File: src/rtl/mem_ctrl_pkg.sv
// Shared types and constants for the byte-serial memory controller.
package mem_ctrl_pkg;

  typedef enum logic [1:0] {IDLE, READ, WRITE, DONE} state_t;

  // req_len encodes bytes-1
  localparam logic [1:0] LEN_1B = 2'd0;
  localparam logic [1:0] LEN_2B = 2'd1;
  localparam logic [1:0] LEN_4B = 2'd3;

  localparam logic [1:0] IO_SEL    = 2'b11;
  localparam int         IO_SEL_HI = 17;
  localparam int         IO_SEL_LO = 16;

  // The illegal encoding 2 is promoted to a 4-byte access
  function automatic logic [1:0] eff_len(input logic [1:0] len);
    case (len)
      LEN_1B:  return LEN_1B;
      LEN_2B:  return LEN_2B;
      default: return LEN_4B;
    endcase
  endfunction

endpackage

File: src/rtl/mem_ctrl_if.sv
// Requester and RAM/IO bus bundle; master = CPU side, slave = controller.
interface mem_ctrl_if #(
  parameter int NPORTS = 2,
  parameter int ADDR_W = 32
);
  logic [NPORTS-1:0]             req_valid;
  logic [NPORTS-1:0]             req_wr;
  logic [NPORTS-1:0][1:0]        req_len;
  logic [NPORTS-1:0][ADDR_W-1:0] req_addr;
  logic [NPORTS-1:0][31:0]       req_wdata;
  logic [NPORTS-1:0]             resp_valid;
  logic [31:0]                   resp_rdata;
  logic                          busy;
  logic [7:0]                    mem_din;
  logic [7:0]                    mem_dout;
  logic [31:0]                   mem_a;
  logic                          mem_wr;
  logic                          io_buffer_full;

  modport master (
    output req_valid, req_wr, req_len, req_addr, req_wdata, mem_din, io_buffer_full,
    input  resp_valid, resp_rdata, busy, mem_dout, mem_a, mem_wr
  );

  modport slave (
    input  req_valid, req_wr, req_len, req_addr, req_wdata, mem_din, io_buffer_full,
    output resp_valid, resp_rdata, busy, mem_dout, mem_a, mem_wr
  );
endinterface

File: src/rtl/mem_ctrl_arb.sv
// Combinational requester arbiter: fixed lowest-index or round-robin after last_grant.
module rr_arbiter #(
  parameter int NPORTS  = 2,
  parameter int RR_MODE = 0,
  parameter int IDX_W   = (NPORTS > 1) ? $clog2(NPORTS) : 1
) (
  input  logic [NPORTS-1:0] req,
  input  logic [NPORTS-1:0] mask,
  input  logic [IDX_W-1:0]  last_grant,
  output logic [NPORTS-1:0] gnt,
  output logic [IDX_W-1:0]  gnt_idx,
  output logic              gnt_vld
);
  logic [NPORTS-1:0] elig;
  assign elig = req & ~mask;

  always_comb begin
    int j;
    j       = 0;
    gnt     = '0;
    gnt_idx = '0;
    gnt_vld = 1'b0;
    if (RR_MODE != 0) begin
      for (int i = 0; i < NPORTS; i++) begin
        j = (int'(last_grant) + 1 + i) % NPORTS;
        if (!gnt_vld && elig[j]) begin
          gnt_vld = 1'b1;
          gnt_idx = IDX_W'(j);
        end
      end
    end else begin
      // descending scan so the lowest index is the last writer
      for (int i = NPORTS - 1; i >= 0; i--) begin
        if (elig[i]) begin
          gnt_vld = 1'b1;
          gnt_idx = IDX_W'(i);
        end
      end
    end
    gnt[gnt_idx] = gnt_vld;
  end
endmodule

File: src/rtl/mem_ctrl.sv
// Byte-serial memory controller: arbitrates requesters and splits 1/2/4B accesses into LE bytes.
module mem_ctrl
  import mem_ctrl_pkg::*;
#(
  parameter int NPORTS  = 2,
  parameter int RR_MODE = 0,
  parameter int ADDR_W  = 32
) (
  input  logic       clk_in,
  input  logic       rst_in,
  input  logic       rdy_in,
  mem_ctrl_if.slave  bus
);
  localparam int IDX_W = (NPORTS > 1) ? $clog2(NPORTS) : 1;

  state_t              state_q, state_d;
  logic [2:0]          cnt_q, cnt_d;
  logic [ADDR_W-1:0]   addr_q, addr_d;
  logic [1:0]          len_q, len_d;
  logic [31:0]         wdata_q, wdata_d;
  logic [31:0]         rdata_q, rdata_d;
  logic [NPORTS-1:0]   gnt_q, gnt_d;
  logic [IDX_W-1:0]    last_q, last_d;
  logic                issued_q, issued_d;
  logic [1:0]          idx_q, idx_d;

  logic [NPORTS-1:0]   arb_mask, arb_gnt;
  logic [IDX_W-1:0]    arb_idx;
  logic                arb_vld;
  logic [ADDR_W-1:0]   cur_addr;
  logic                io_stall;
  logic                wr_en;

  rr_arbiter #(.NPORTS(NPORTS), .RR_MODE(RR_MODE), .IDX_W(IDX_W)) u_arb (
    .req        (bus.req_valid),
    .mask       (arb_mask),
    .last_grant (last_q),
    .gnt        (arb_gnt),
    .gnt_idx    (arb_idx),
    .gnt_vld    (arb_vld)
  );

  assign arb_mask = (state_q == DONE) ? gnt_q : '0;
  assign cur_addr = addr_q + ADDR_W'(cnt_q);
  assign io_stall = (cur_addr[IO_SEL_HI:IO_SEL_LO] == IO_SEL) && bus.io_buffer_full;

  always_comb begin
    state_d  = state_q;
    cnt_d    = cnt_q;
    addr_d   = addr_q;
    len_d    = len_q;
    wdata_d  = wdata_q;
    rdata_d  = rdata_q;
    gnt_d    = gnt_q;
    last_d   = last_q;
    idx_d    = idx_q;
    issued_d = 1'b0;
    wr_en    = 1'b0;
    bus.resp_valid = '0;
    bus.resp_rdata = '0;
    bus.mem_a      = '0;
    bus.mem_dout   = '0;
    bus.mem_wr     = 1'b0;
    bus.busy       = (state_q != IDLE);

    // a byte issued last active cycle lands regardless of rdy_in: it is already on the bus
    if (issued_q) rdata_d[{idx_q, 3'b000} +: 8] = bus.mem_din;

    case (state_q)
      IDLE: begin
        if (rdy_in && arb_vld) begin
          gnt_d   = arb_gnt;
          last_d  = arb_idx;
          addr_d  = bus.req_addr[arb_idx];
          len_d   = eff_len(bus.req_len[arb_idx]);
          wdata_d = bus.req_wdata[arb_idx];
          rdata_d = '0;
          cnt_d   = '0;
          state_d = bus.req_wr[arb_idx] ? WRITE : READ;
        end
      end
      READ: begin
        if (cnt_q <= {1'b0, len_q}) begin
          bus.mem_a = 32'(cur_addr);
          if (rdy_in) begin
            issued_d = 1'b1;
            idx_d    = cnt_q[1:0];
            cnt_d    = cnt_q + 3'd1;
          end
        end else if (rdy_in) begin
          state_d = DONE;
        end
      end
      WRITE: begin
        bus.mem_a    = 32'(cur_addr);
        bus.mem_dout = wdata_q[{cnt_q[1:0], 3'b000} +: 8];
        wr_en        = rdy_in && !io_stall;
        bus.mem_wr   = wr_en;
        if (wr_en) begin
          cnt_d = cnt_q + 3'd1;
          if (cnt_q[1:0] == len_q) state_d = DONE;
        end
      end
      DONE: begin
        bus.resp_rdata = rdata_q;
        if (rdy_in) begin
          bus.resp_valid = gnt_q;
          state_d        = IDLE;
        end
      end
      default: state_d = IDLE;
    endcase
  end

  always_ff @(posedge clk_in or negedge rst_in) begin
    if (!rst_in) begin
      state_q  <= IDLE;
      cnt_q    <= '0;
      addr_q   <= '0;
      len_q    <= '0;
      wdata_q  <= '0;
      rdata_q  <= '0;
      gnt_q    <= '0;
      last_q   <= IDX_W'(NPORTS - 1);
      issued_q <= 1'b0;
      idx_q    <= '0;
    end else begin
      state_q  <= state_d;
      cnt_q    <= cnt_d;
      addr_q   <= addr_d;
      len_q    <= len_d;
      wdata_q  <= wdata_d;
      rdata_q  <= rdata_d;
      gnt_q    <= gnt_d;
      last_q   <= last_d;
      issued_q <= issued_d;
      idx_q    <= idx_d;
    end
  end
endmodule

File: src/flat_wrapper.sv
// flat-port wrapper written by rule: the top's interface ports become plain ports
module mem_ctrl_flat import mem_ctrl_pkg::*;
#(
  parameter int NPORTS  = 2,
  parameter int RR_MODE = 0,
  parameter int ADDR_W  = 32
)
  (clk_in, rst_in, rdy_in, bus_req_valid, bus_req_wr, bus_req_len, bus_req_addr, bus_req_wdata, bus_mem_din, bus_io_buffer_full, bus_resp_valid, bus_resp_rdata, bus_busy, bus_mem_dout, bus_mem_a, bus_mem_wr);
  mem_ctrl_if #(.NPORTS(NPORTS), .ADDR_W(ADDR_W)) bus_i ();
  input  logic clk_in;
  input  logic rst_in;
  input  logic rdy_in;
  input wire logic [$bits(bus_i.req_valid)-1:0] bus_req_valid;
  input wire logic [$bits(bus_i.req_wr)-1:0] bus_req_wr;
  input wire logic [$bits(bus_i.req_len)-1:0] bus_req_len;
  input wire logic [$bits(bus_i.req_addr)-1:0] bus_req_addr;
  input wire logic [$bits(bus_i.req_wdata)-1:0] bus_req_wdata;
  input wire logic [$bits(bus_i.mem_din)-1:0] bus_mem_din;
  input wire logic [$bits(bus_i.io_buffer_full)-1:0] bus_io_buffer_full;
  output wire logic [$bits(bus_i.resp_valid)-1:0] bus_resp_valid;
  output wire logic [$bits(bus_i.resp_rdata)-1:0] bus_resp_rdata;
  output wire logic [$bits(bus_i.busy)-1:0] bus_busy;
  output wire logic [$bits(bus_i.mem_dout)-1:0] bus_mem_dout;
  output wire logic [$bits(bus_i.mem_a)-1:0] bus_mem_a;
  output wire logic [$bits(bus_i.mem_wr)-1:0] bus_mem_wr;
  assign bus_i.req_valid = bus_req_valid;
  assign bus_i.req_wr = bus_req_wr;
  assign bus_i.req_len = bus_req_len;
  assign bus_i.req_addr = bus_req_addr;
  assign bus_i.req_wdata = bus_req_wdata;
  assign bus_i.mem_din = bus_mem_din;
  assign bus_i.io_buffer_full = bus_io_buffer_full;
  assign bus_resp_valid = bus_i.resp_valid;
  assign bus_resp_rdata = bus_i.resp_rdata;
  assign bus_busy = bus_i.busy;
  assign bus_mem_dout = bus_i.mem_dout;
  assign bus_mem_a = bus_i.mem_a;
  assign bus_mem_wr = bus_i.mem_wr;
  mem_ctrl #(.NPORTS(NPORTS), .RR_MODE(RR_MODE), .ADDR_W(ADDR_W)) u_core (.clk_in(clk_in), .rst_in(rst_in), .rdy_in(rdy_in), .bus(bus_i));
endmodule
File: config.mk
export PLATFORM = ihp-sg13g2
export DESIGN_NAME = mem_ctrl_flat
export DESIGN_NICKNAME = d
export VERILOG_FILES = /design/src/rtl/mem_ctrl_pkg.sv /design/src/rtl/mem_ctrl_if.sv /design/src/rtl/mem_ctrl_arb.sv /design/src/rtl/mem_ctrl.sv /design/src/flat_wrapper.sv
export SDC_FILE = /design/constraint.sdc
export NUM_CORES = 1
export LEC_CHECK = 0
export BUFFER_PORTS_ARGS = -buffer_cell sg13g2_buf_2
export CAP_MARGIN = 25
export CORE_UTILIZATION = 25
export DETAILED_ROUTE_END_ITERATION = 16
export MAX_ROUTING_LAYER = Metal4
export PLACE_DENSITY_LB_ADDON = 0.05
export SYNTH_ARGS = -nofsm -noshare
export SYNTH_HDL_FRONTEND = slang
export SYNTH_HIERARCHICAL = 1
export SYNTH_SLANG_ARGS = --single-unit
File: constraint.sdc
create_clock -name clk_in -period 2.4 [get_ports clk_in]
set_clock_uncertainty 0.05 [all_clocks]
set_input_delay 0.12 -clock clk_in [delete_from_list [all_inputs] [get_ports clk_in]]
set_output_delay 0.12 -clock clk_in [all_outputs]
set_load 0.03 [all_outputs]
==> qor.csv, run 1 <==
metric;value;unit
vias per inst;5.471;
Post-DP Area;13820;µm²
max-fanout violation count;1;
status;finished with violations;
Tmin final;2.149;ns
largest net degree at the start of global routing;17;
failing checks;fanout limit;
combinational cell fraction of total power;35.6;%
input/output buffers;223;
Worst-path clk slew;0.03;ns
drt total wl;31320;µm
Cell Pwr Density;546.4;nW/µm²
Initial DRC Count;220;
CP max-delay cell;and4_2;
die area;63290;µm²
critical path's most frequent cell;buf_1;
vias in the first global route;6801;
Pint;5.734;mW
diode count;0;
Yosys warning count;5;
Fmax;465.3;MHz
Slew @ Worst Pin;0.4538;ns
Hold WC Path Type;in2reg;
WL Metal4;117;µm
Worst setup SP type;register;
post-route ant nets;0;
fin area;15430;µm²
Syn Std Cell Area;11730;µm²
Synth Instances;784;
cell family with most CP delay;simple AND/OR/NAND/NOR gates;
fin util;33.75;%
Routed WL per cell;28.30;µm
Largest stage delay, worst path;0.27;ns
# Taps;0;
via count;6056;
Switch Pwr;2.694;mW
wire length on Metal3;15900;µm
Net Sw Frac;31.96;%
fin crit share;89.54;%
DRC;0;
first-pass GRT wire length;46790;µm
TNS Setup;0;ns
Slew HR;81.90;%
Critical Path Fanout Max;8;
WS Path Type;reg2out;
final hold slack;0.01850;ns
CP required;2.23;ns
Metal2 WL;15310;µm
GRT Total Usage;9.050;%
post-DP HPWL;25030;µm
maximum VDD drop;15.26;mV
Lkg Pwr;1966;nW
fraction of layout cells with a size suffix above 1;23.04;%
gr ovfl total;0;
initial antenna violation count;0;
Clock Path Buffers;2;
post-synth net total;932;
die height;251.6;µm
Pre-Repair DR Iteration Count;4;
Core ar.;45720;µm²
standard-cell rows;56;
Slew Viols, Final;0;
clock share of power;18.5;%
clock latency on the worst-skew pair;0.30;ns
root buf cell;buf_8;
crit path cell chain;buf_1, a22oi_1, o21ai_1, and4_2, buf_1, and4_1, xnor2_1, nor2_1, buf_2;
gp weighted congestion;0.6879;
Setup crit end kind;output pin;
CP bufs+invs;3;
clock buffer count from CTS;17;
TritonCTS clock tree;built;
Avg Cell Area, Syn;14.96;µm²
Critical Path AT;1.98;ns
Ports;224;
Setup violations, final;0;
Layout Nets;1253;
final hold violation count;0;
Initial Utilization;25.65;%
Die Span X;251.6;µm
post-CTS resize count;0;
RSZ-0062 raised after global routing;false;
top sig layer;Metal4;
max-cap check violation count;0;
register share of total power;46.0;%
H-tree Lvls;4;
# clock sinks;108;
Layout area overhead;31.58;%
[worst reg2reg max path, stage by stage, from the launching register on]
cell and delay (ns):
dfrbpq_1 0.26, and2_1 0.16, and2_1 0.11, nor2b_2 0.04, nor2_1 0.15, buf_8 0.15
buf_2 0.12, buf_1 0.15, buf_1 0.15, nor2b_1 0.05, a21oi_1 0.06, dlygate4sd3_1 0.37
a21oi_1 0.05
[per-stage QoR]
| step | cells | setup WS [ns] | total power [mW] |
|---|---|---|---|
| 6_report | 1107 | 0.2510 | 8.430 |
| 5_1_grt | 1107 | 0.03624 | 8.991 |
| 2_1_floorplan | 784 | 0.6366 | 5.945 |
| 4_1_cts | 1101 | 0.1504 | 8.544 |
| 3_3_place_gp | 1033 | 0.5065 | 6.928 |
| 3_5_place_dp | 1033 | 0.4994 | 6.901 |
[path summary, 6_finish.rpt]
kind | from | end | slack (ns) | depth (start not counted)
worst max-delay path | u_core/cnt_q[1] | bus_mem_a[24] | 0.25 | 9
worst min-delay path | bus_req_wdata[45] | u_core/wdata_q[13] | 0.02 | 3
worst max register to register | u_core/state_q[1] | u_core/addr_q[18] | 0.41 | 12
worst min register to register | u_core/rdata_q[12] | u_core/rdata_q[12] | 0.25 | 2
max in group asynchronous | rst_in | u_core/addr_q[24] | 1.64 | 4
min in group asynchronous | rst_in | u_core/wdata_q[10] | 0.05 | 1
[sequential cells by signal (all words and copies together) (netlist names)]
register / count
u_core/idx_q: 2
u_core/gnt_q: 2
u_core/state_q: 2
u_core/rdata_q: 32
u_core/cnt_q: 3
u_core/len_q: 2
u_core/wdata_q: 32
u_core/addr_q: 32
u_core/issued_q: 1
[placed cells by master, fill, tap and decap left out, drive strengths merged, types with 5 or more instances in the layout]
master	count
and3	7
inv	18
dlygate4sd3	50
or2	5
and4	7
xnor2	23
and2	50
mux4	8
xor2	8
dfrbpq	108
nand3	10
nor3	12
nand2	87
buf	333
o21ai	21
nor2b	66
mux2	11
a21oi	159
nor2	96
nand2b	8
nand4	10
[layout make-up]
type	instances	area, µm²
fillers	3119	30290
multi-input cells	598	5728
flip-flops and latches	108	5291
repair buffers	366	3562
clock buffers	17	749.3
inverters	14	78.02
clock inverters	4	21.77
[power groups by stage]
stage / sequential [mW] / clock (mW) / combinational (mW)
final: 3.87 / 1.56 / 3.00
after global routing: 3.96 / 1.66 / 3.36
after CTS: 3.89 / 1.60 / 3.06
after detailed placement: 3.91 / 0 / 2.99
after global placement: 3.92 / 0 / 3.01
after floorplan: 3.78 / 0 / 2.16
[layer usage]
layer	up-vias	track usage (%)
Metal5	-	-
Metal4	0	0
Metal3	19	12.00
Metal2	2697	14.38
Metal1	3340	-
[what timing repair did]
| action | CTS | global route |
|---|---|---|
| hold buffers | 47 | 3 |
| endpoints found under the hold margin | 69 | 3 |
| setup buffers | 0 | 3 |
| endpoints found under the setup margin | 0 | 5 |
No activity file was read; power rests on OpenSTA's default activity.
==> inputs of run 2 (changes only) <==
Settings changed: CORE_ASPECT_RATIO set to 1.25, CTS_CLUSTER_SIZE set to 7.
==> run 2 against run 1 <==
  * The run still ends with fanout limit unresolved
  * Via count is 0.18% lower
  * First-iteration DRC count is 5.5% lower
  * Final cell count is 0.27% lower
  * Power decreased by 0.25%
  * Maximum frequency rose by 4.2%
  * Worst hold slack got worse by 0.0044 ns
  * Highest routed layer unchanged
==> qor.csv, run 2 (same netlist as run 1, synthesis figures left out) <==
metric;value;unit;change
status;finished with violations;;
failing checks;fanout limit;;
Critical Path AT;1.89;ns;-0.09 ns
diode count;0;;unchanged
Worst setup SP type;register;;
Slew @ Worst Pin;0.5156;ns;+0.06177 ns
fraction of layout cells with a size suffix above 1;22.46;%;-0.57 points
Switch Pwr;2.700;mW;+0.22%
top flop regs;u_core/addr_q (32), u_core/rdata_q (32), u_core/wdata_q (32);;
clock latency on the worst-skew pair;0.30;ns;about the same
setup bufs post-CTS;0;;unchanged
Layout Nets;1250;;-0.24%
Routed WL per cell;28.37;µm;+0.25%
post-DP HPWL;25460;µm;+1.7%
WS Path Type;reg2out;;
Critical Path Fanout Max;8;;unchanged
R2R Path Start;u_core/state_q[1];;
# clock sinks;108;;unchanged
max-fanout violation count;1;;unchanged
Pre-Repair DR Iteration Count;4;;unchanged
crit path from;u_core/cnt_q[1];;
input/output buffers;223;;unchanged
die area;63380;µm²;+0.15%
clock buffer count from CTS;17;;unchanged
WL Metal4;326;µm;+180%
Fmax;484.7;MHz;+4.2%
Die Span X;228.7;µm;-9.1%
via count;6045;;-0.18%
Initial DRC Count;208;;-5.5%
most frequent cells in the layout;buf_2 (226), a21oi_1 (158), dfrbpq_1 (108), nor2_1 (96), buf_1 (88);;
DRC;0;;unchanged
hold depth;3;;unchanged
Sequential Area;5291;µm²;unchanged
# fillers;3162;;+1.4%
initial antenna violation count;0;;unchanged
Layout area overhead;30.96;%;
Cell Pwr Density;547.6;nW/µm²;+0.22%
Metal2 WL;15640;µm;+2.2%
Clock Path Buffers;2;;unchanged
reg2reg setup slack;0.38;ns;-0.03 ns
Pint;5.707;mW;-0.47%
vias in the first global route;6759;;-0.62%
Net Sw Frac;32.11;%;+0.15 points
Slew Viols, Final;0;;unchanged
crit path to;bus_mem_a[24];;
final hold violation count;0;;unchanged
CP max-delay cell;and4_2;;
largest net degree at the start of global routing;17;;unchanged
Ports;224;;unchanged
commonest non-fill, non-tap cell in the layout;buf_2;;
wire length on Metal3;15350;µm;-3.4%
Lkg Pwr;1985;nW;+0.99%
crit path cell chain;a22oi_1, o21ai_1, and4_2, buf_1, and4_1, xnor2_1, nor2_1, buf_2;;
footprint of the multi-input gates;5728;µm²;unchanged
maximum VDD drop;7.300;mV;-52%
post-CTS resize count;0;;unchanged
cell family with most CP delay;simple AND/OR/NAND/NOR gates;;
Worst Hold Launch;bus_req_wdata[52];;
Tmin final;2.063;ns;-0.08569 ns
Core ar.;46070;µm²;+0.75%
max-cap check violation count;0;;unchanged
GRT Total Usage;9.025;%;-0.025 points
post-route ant nets;0;;unchanged
gp weighted congestion;0.6950;;+1.0%
r2r endpoint;u_core/wdata_q[17];;
CP required;2.23;ns;about the same
# Taps;0;;unchanged
Worst-path clk slew;0.03;ns;about the same
H-tree Lvls;4;;unchanged
Slew HR;79.44;%;-2.5 points
gr ovfl total;0;;unchanged
Largest stage delay, worst path;0.28;ns;about the same
first-pass GRT wire length;46890;µm;+0.20%
CP bufs+invs;2;;-1
fin util;33.34;%;-0.41 points
register share of total power;46.1;%;about the same
CP Depth;8;;-1
hold buffers post-CTS;48;;+2.1%
combinational cell fraction of total power;35.4;%;-0.2 points
Initial Utilization;25.46;%;-0.19 points
die height;277.1;µm;+10%
Hold WC Path Type;in2reg;;
drt total wl;31320;µm;about the same
Setup violations, final;0;;unchanged
RSZ-0062 raised after global routing;false;;
TritonCTS clock tree;built;;
root buf cell;buf_8;;
worst reg2reg path depth;11;;-1
vias per inst;5.476;;about the same
Setup crit end kind;output pin;;
clock share of power;18.5;%;about the same
TNS Setup;0;ns;unchanged
standard-cell rows;63;;+13%
fin crit share;85.97;%;-3.6 points
==> run 2: changes by cell type in the layout (fill, tap and decap cells not counted), sizes merged <==
cell         change
buf              -2
dlygate4sd3      -1
==> run 2: layer usage <==
metal,vias to the layer above,GRT usage [%],part of all wire (%)
Metal1,3339,-,-
Metal2,2688,14.83,50
Metal3,18,11.61,49
Metal4,0,0,1.0
Metal5,-,-,0
==> run 2: through the flow <==
| stage | cell area, µm² | worst slack [ns] | std cells | hold slack (ns) | power, mW |
|---|---|---|---|---|---|
| after floorplan | 11730 | 0.6366 | 784 | 0.1670 | 5.945 |
| after global placement | 13790 | 0.5741 | 1034 | 0.2388 | 6.910 |
| after detailed placement | 13790 | 0.5539 | 1034 | 0.2415 | 6.902 |
| after CTS | 15340 | 0.3004 | 1103 | 0.00009981 | 8.556 |
| after global routing | 15360 | 0.1141 | 1104 | 0.001879 | 8.985 |
| final | 15360 | 0.3367 | 1104 | 0.01407 | 8.409 |
==> run 2: worst min-delay path by stage <==
stage | end | slack [ns]
3_3_place_gp | u_core/rdata_q[13] | 0.24
5_1_grt | u_core/addr_q[20] | 0.002
2_1_floorplan | u_core/addr_q[0] | 0.17
3_5_place_dp | u_core/rdata_q[18] | 0.24
4_1_cts | u_core/addr_q[5] | 0.0001
6_report | u_core/wdata_q[20] | 0.01
==> run 2: worst register-to-register path: cells and delay by family, from the launching register on <==
family | cells | stage delay (ns)
DFF | 1 | 0.26
and+or+nand+nor | 5 | 0.51
buffers and inverters | 4 | 0.94
AOI/OAI and AO/OA | 2 | 0.12
==> run 2: layout make-up <==
| type | instances | share of cell area, % |
|---|---|---|
| multi-input cells | 598 | 37.30 |
| clock inverters | 4 | 0.1418 |
| flip-flops and latches | 108 | 34.45 |
| inverters | 14 | 0.5080 |
| repair buffers | 363 | 22.72 |
| clock buffers | 17 | 4.879 |
==> run 2: power by group through the flow <==
stage	registers [mW]	logic, mW	clock network, mW
global placement	3.91	3.00	0
global route	3.96	3.35	1.67
floorplan	3.78	2.16	0
CTS	3.89	3.06	1.61
finish	3.88	2.97	1.56
detailed placement	3.91	2.99	0
==> inputs of run 3 (changes only) <==
--- a/config.mk
+++ b/config.mk
@@ -10,6 +10,6 @@
 export CORE_ASPECT_RATIO = 1.25
 export CORE_UTILIZATION = 25
-export CTS_CLUSTER_SIZE = 7
 export DETAILED_ROUTE_END_ITERATION = 16
+export HOLD_SLACK_MARGIN = 0.03
 export MAX_ROUTING_LAYER = Metal4
 export PLACE_DENSITY_LB_ADDON = 0.05
==> constraint.sdc (replaced) <==
create_clock -name clk_in -period 2.4 [get_ports clk_in]
set_clock_uncertainty 0.05 [all_clocks]
set_input_delay 0.72 -clock clk_in [delete_from_list [all_inputs] [get_ports clk_in]]
set_output_delay 0.72 -clock clk_in [all_outputs]
set_load 0.03 [all_outputs]
==> run 3 against run 2 <==
  * The run still ends with fanout limit unresolved
  * Register-to-register slack improved by 0.15 ns
  * Global-route usage decreased by 0.098 points
  * Flip-flop and latch count unchanged
  * Largest cell class unchanged
  * Count of clock-buffer cells in the layout unchanged
  * Non-clock buffer count decreased by 20
  * Largest power group unchanged
==> qor.csv, run 3 (same netlist as run 1, synthesis figures left out) <==
metric;value;unit;change
status;finished with violations;;
failing checks;fanout limit;;
Critical Path Fanout Max;4;;-4
top flop regs;u_core/addr_q (32), u_core/rdata_q (32), u_core/wdata_q (32);;
Tmin final;2.351;ns;+0.2875 ns
Non-Filler Instances;1084;;-1.8%
WS Path Type;reg2out;;
combinational cell fraction of total power;36.7;%;+1.3 points
Post-DP Area;13950;µm²;+1.2%
Worst setup SP type;register;;
Setup violations, final;0;;unchanged
R2R Path Start;u_core/state_q[1];;
fin crit share;97.95;%;+12 points
r2r endpoint;u_core/wdata_q[12];;
Metal4 usage;0;%;unchanged
GRT Total Usage;8.926;%;-0.098 points
largest net degree at the start of global routing;17;;unchanged
post-DP HPWL;25370;µm;-0.32%
Largest stage delay, worst path;0.22;ns;-0.06 ns
die area;63380;µm²;unchanged
Die Span X;228.7;µm;unchanged
placed cell count;1045;;+1.1%
H-tree Lvls;4;;unchanged
Core ar.;46070;µm²;unchanged
hold buffers post-CTS;0;;-100%
Placement Setup Slack;0.1241;ns;-0.4298 ns
GR Util Metal3;11.46;%;-0.15 points
Initial Utilization;25.46;%;unchanged
Fmax;425.4;MHz;-12%
Routed WL per cell;28.63;µm;+0.92%
gp weighted congestion;0.6851;;-1.4%
worst reg2reg path depth;11;;unchanged
hold endpoint;u_core/rdata_q[10];;
Layout Nets;1230;;-1.6%
Lkg Pwr;2002;nW;+0.85%
Hold WC Path Type;reg2reg;;
clock buffer count from CTS;17;;unchanged
Worst Hold Launch;u_core/rdata_q[10];;
most used routing layer in global routing;Metal2;;
final hold violation count;0;;unchanged
max-fanout violation count;1;;unchanged
post-route ant nets;0;;unchanged
CP required;1.63;ns;-0.60 ns
Net Sw Frac;32.00;%;-0.11 points
hold depth;2;;-1
clock latency on the worst-skew pair;0.30;ns;about the same
reg2reg setup slack;0.53;ns;+0.15 ns
final hold slack;0.2428;ns;+0.2287 ns
clock share of power;18.2;%;-0.3 points
input/output buffers;223;;unchanged
crit path cell chain;and4_1, and4_1, and4_2, nand4_1, buf_1, xnor2_1, nor2_1, buf_2;;
fin area;14990;µm²;-2.4%
critical path's most frequent cell;and4_1;;
Slew HR;85.54;%;+6.1 points
die height;277.1;µm;unchanged
Slew Viols, Final;0;;unchanged
DRC;0;;unchanged
max-cap check violation count;0;;unchanged
# clock sinks;108;;unchanged
TritonCTS clock tree;built;;
drt total wl;31030;µm;-0.91%
register share of total power;45.2;%;-0.9 points
vias in the first global route;6652;;-1.6%
gr ovfl total;0;;unchanged
CP max-delay cell;and4_2;;
Slew @ Worst Pin;0.3625;ns;-0.1531 ns
diode count;0;;unchanged
Worst-path clk slew;0.03;ns;about the same
Setup crit end kind;output pin;;
Ports;224;;unchanged
# Taps;0;;unchanged
fraction of layout cells with a size suffix above 1;27.31;%;+4.8 points
Switch Pwr;2.738;mW;+1.4%
Critical Path AT;1.58;ns;-0.31 ns
Clock Path Buffers;2;;unchanged
most frequent cells in the layout;buf_2 (245), a21oi_1 (155), dfrbpq_1 (97), nor2_1 (94);;
cell family with most CP delay;simple AND/OR/NAND/NOR gates;;
Initial DRC Count;123;;-41%
vias per inst;5.512;;+0.67%
initial antenna violation count;0;;unchanged
Pre-Repair DR Iteration Count;6;;+2
first-pass GRT wire length;46380;µm;-1.1%
RSZ-0062 raised after global routing;true;;
standard-cell rows;63;;unchanged
root buf cell;buf_8;;
Layout area overhead;27.79;%;
CP bufs+invs;2;;unchanged
commonest non-fill, non-tap cell in the layout;buf_2;;
Setup WS post-layout;0.04914;ns;-0.2875 ns
GRT Metal2 Usage;14.70;%;-0.13 points
maximum VDD drop;6.677;mV;-8.5%
via count;5975;;-1.2%
Pint;5.817;mW;+1.9%
Cell Pwr Density;571.0;nW/µm²;+4.3%
==> run 3: cell types whose count changed in the layout (fill, tap and decap cells not counted) <==
cell           change
buf_2             +19
a21oi_2            +3
dlygate4sd3_1     -49
nor3_1             -2
nor2_1             -2
buf_8              +5
a21oi_1            -3
buf_1              -1
buf_4              +6
dfrbpq_2          +11
nor3_2             +2
dfrbpq_1          -11
nor2_2             +2
==> run 3: area by class of cell <==
| type | count | area [µm²] |
|---|---|---|
| clock buffer | 17 | 749.3 |
| clock inverter | 4 | 21.77 |
| fill | 3198 | 31080 |
| inverter | 14 | 78.02 |
| multi-input combinational | 598 | 5766 |
| sequential | 108 | 5311 |
| timing repair buffer | 343 | 3059 |
==> run 3: worst max-delay path by stage <==
| stage | startpoint | to | slack (ns) | cells after the start |
|---|---|---|---|---|
| 5_1_grt | u_core/addr_q[7] | bus_mem_a[30] | -0.11 | 8 |
| 3_5_place_dp | bus_req_valid[0] | u_core/wdata_q[12] | 0.12 | 10 |
| 6_report | u_core/addr_q[7] | bus_mem_a[30] | 0.05 | 8 |
| 3_3_place_gp | u_core/addr_q[6] | bus_mem_a[21] | 0.16 | 8 |
| 4_1_cts | u_core/addr_q[7] | bus_mem_a[28] | -0.002 | 8 |
| 2_1_floorplan | u_core/addr_q[4] | bus_mem_a[24] | 0.28 | 9 |
==> run 3: worst reg2reg max path: stages (launching register included) <==
cell and delay (ns):
dfrbpq_1 0.27, and2_1 0.18, and2_1 0.12, nor2b_2 0.05, nor2_1 0.23, buf_1 0.22, buf_2 0.16, buf_2 0.09
buf_1 0.14, nor2b_1 0.06, a21oi_1 0.10, a21oi_1 0.08
==> run 3: timing repair <==
item                       4_1_cts  5_1_grt
setup endpoints to repair       27       32
resized for setup               15       16
setup buffers                   11        7
pin swaps                       12        8
==> run 3: metal layers <==
metal / wire length [µm] / up-vias
Metal1: - / 3303
Metal5: 0 / -
Metal4: 118 / 0
Metal3: 15220 / 12
Metal2: 15690 / 2660
==> run 3: per-stage QoR <==
| stage | power [mW] | TNS (ns) | utilization (%) |
|---|---|---|---|
| floorplan | 5.945 | 0 | - |
| global placement | 6.995 | 0 | 30.26 |
| detailed placement | 6.977 | 0 | 30.28 |
| CTS | 8.615 | -0.003707 | 32.25 |
| global route | 9.112 | -0.9176 | 32.53 |
| finish | 8.557 | 0 | 32.53 |
==> run 3: power by group through the flow <==
stage | clock, mW | sequential (mW) | combinational [mW]
final | 1.55 | 3.87 | 3.14
after global placement | 0 | 3.91 | 3.09
after CTS | 1.59 | 3.88 | 3.14
after global routing | 1.66 | 3.95 | 3.50
after floorplan | 0 | 3.78 | 2.16
after detailed placement | 0 | 3.91 | 3.07
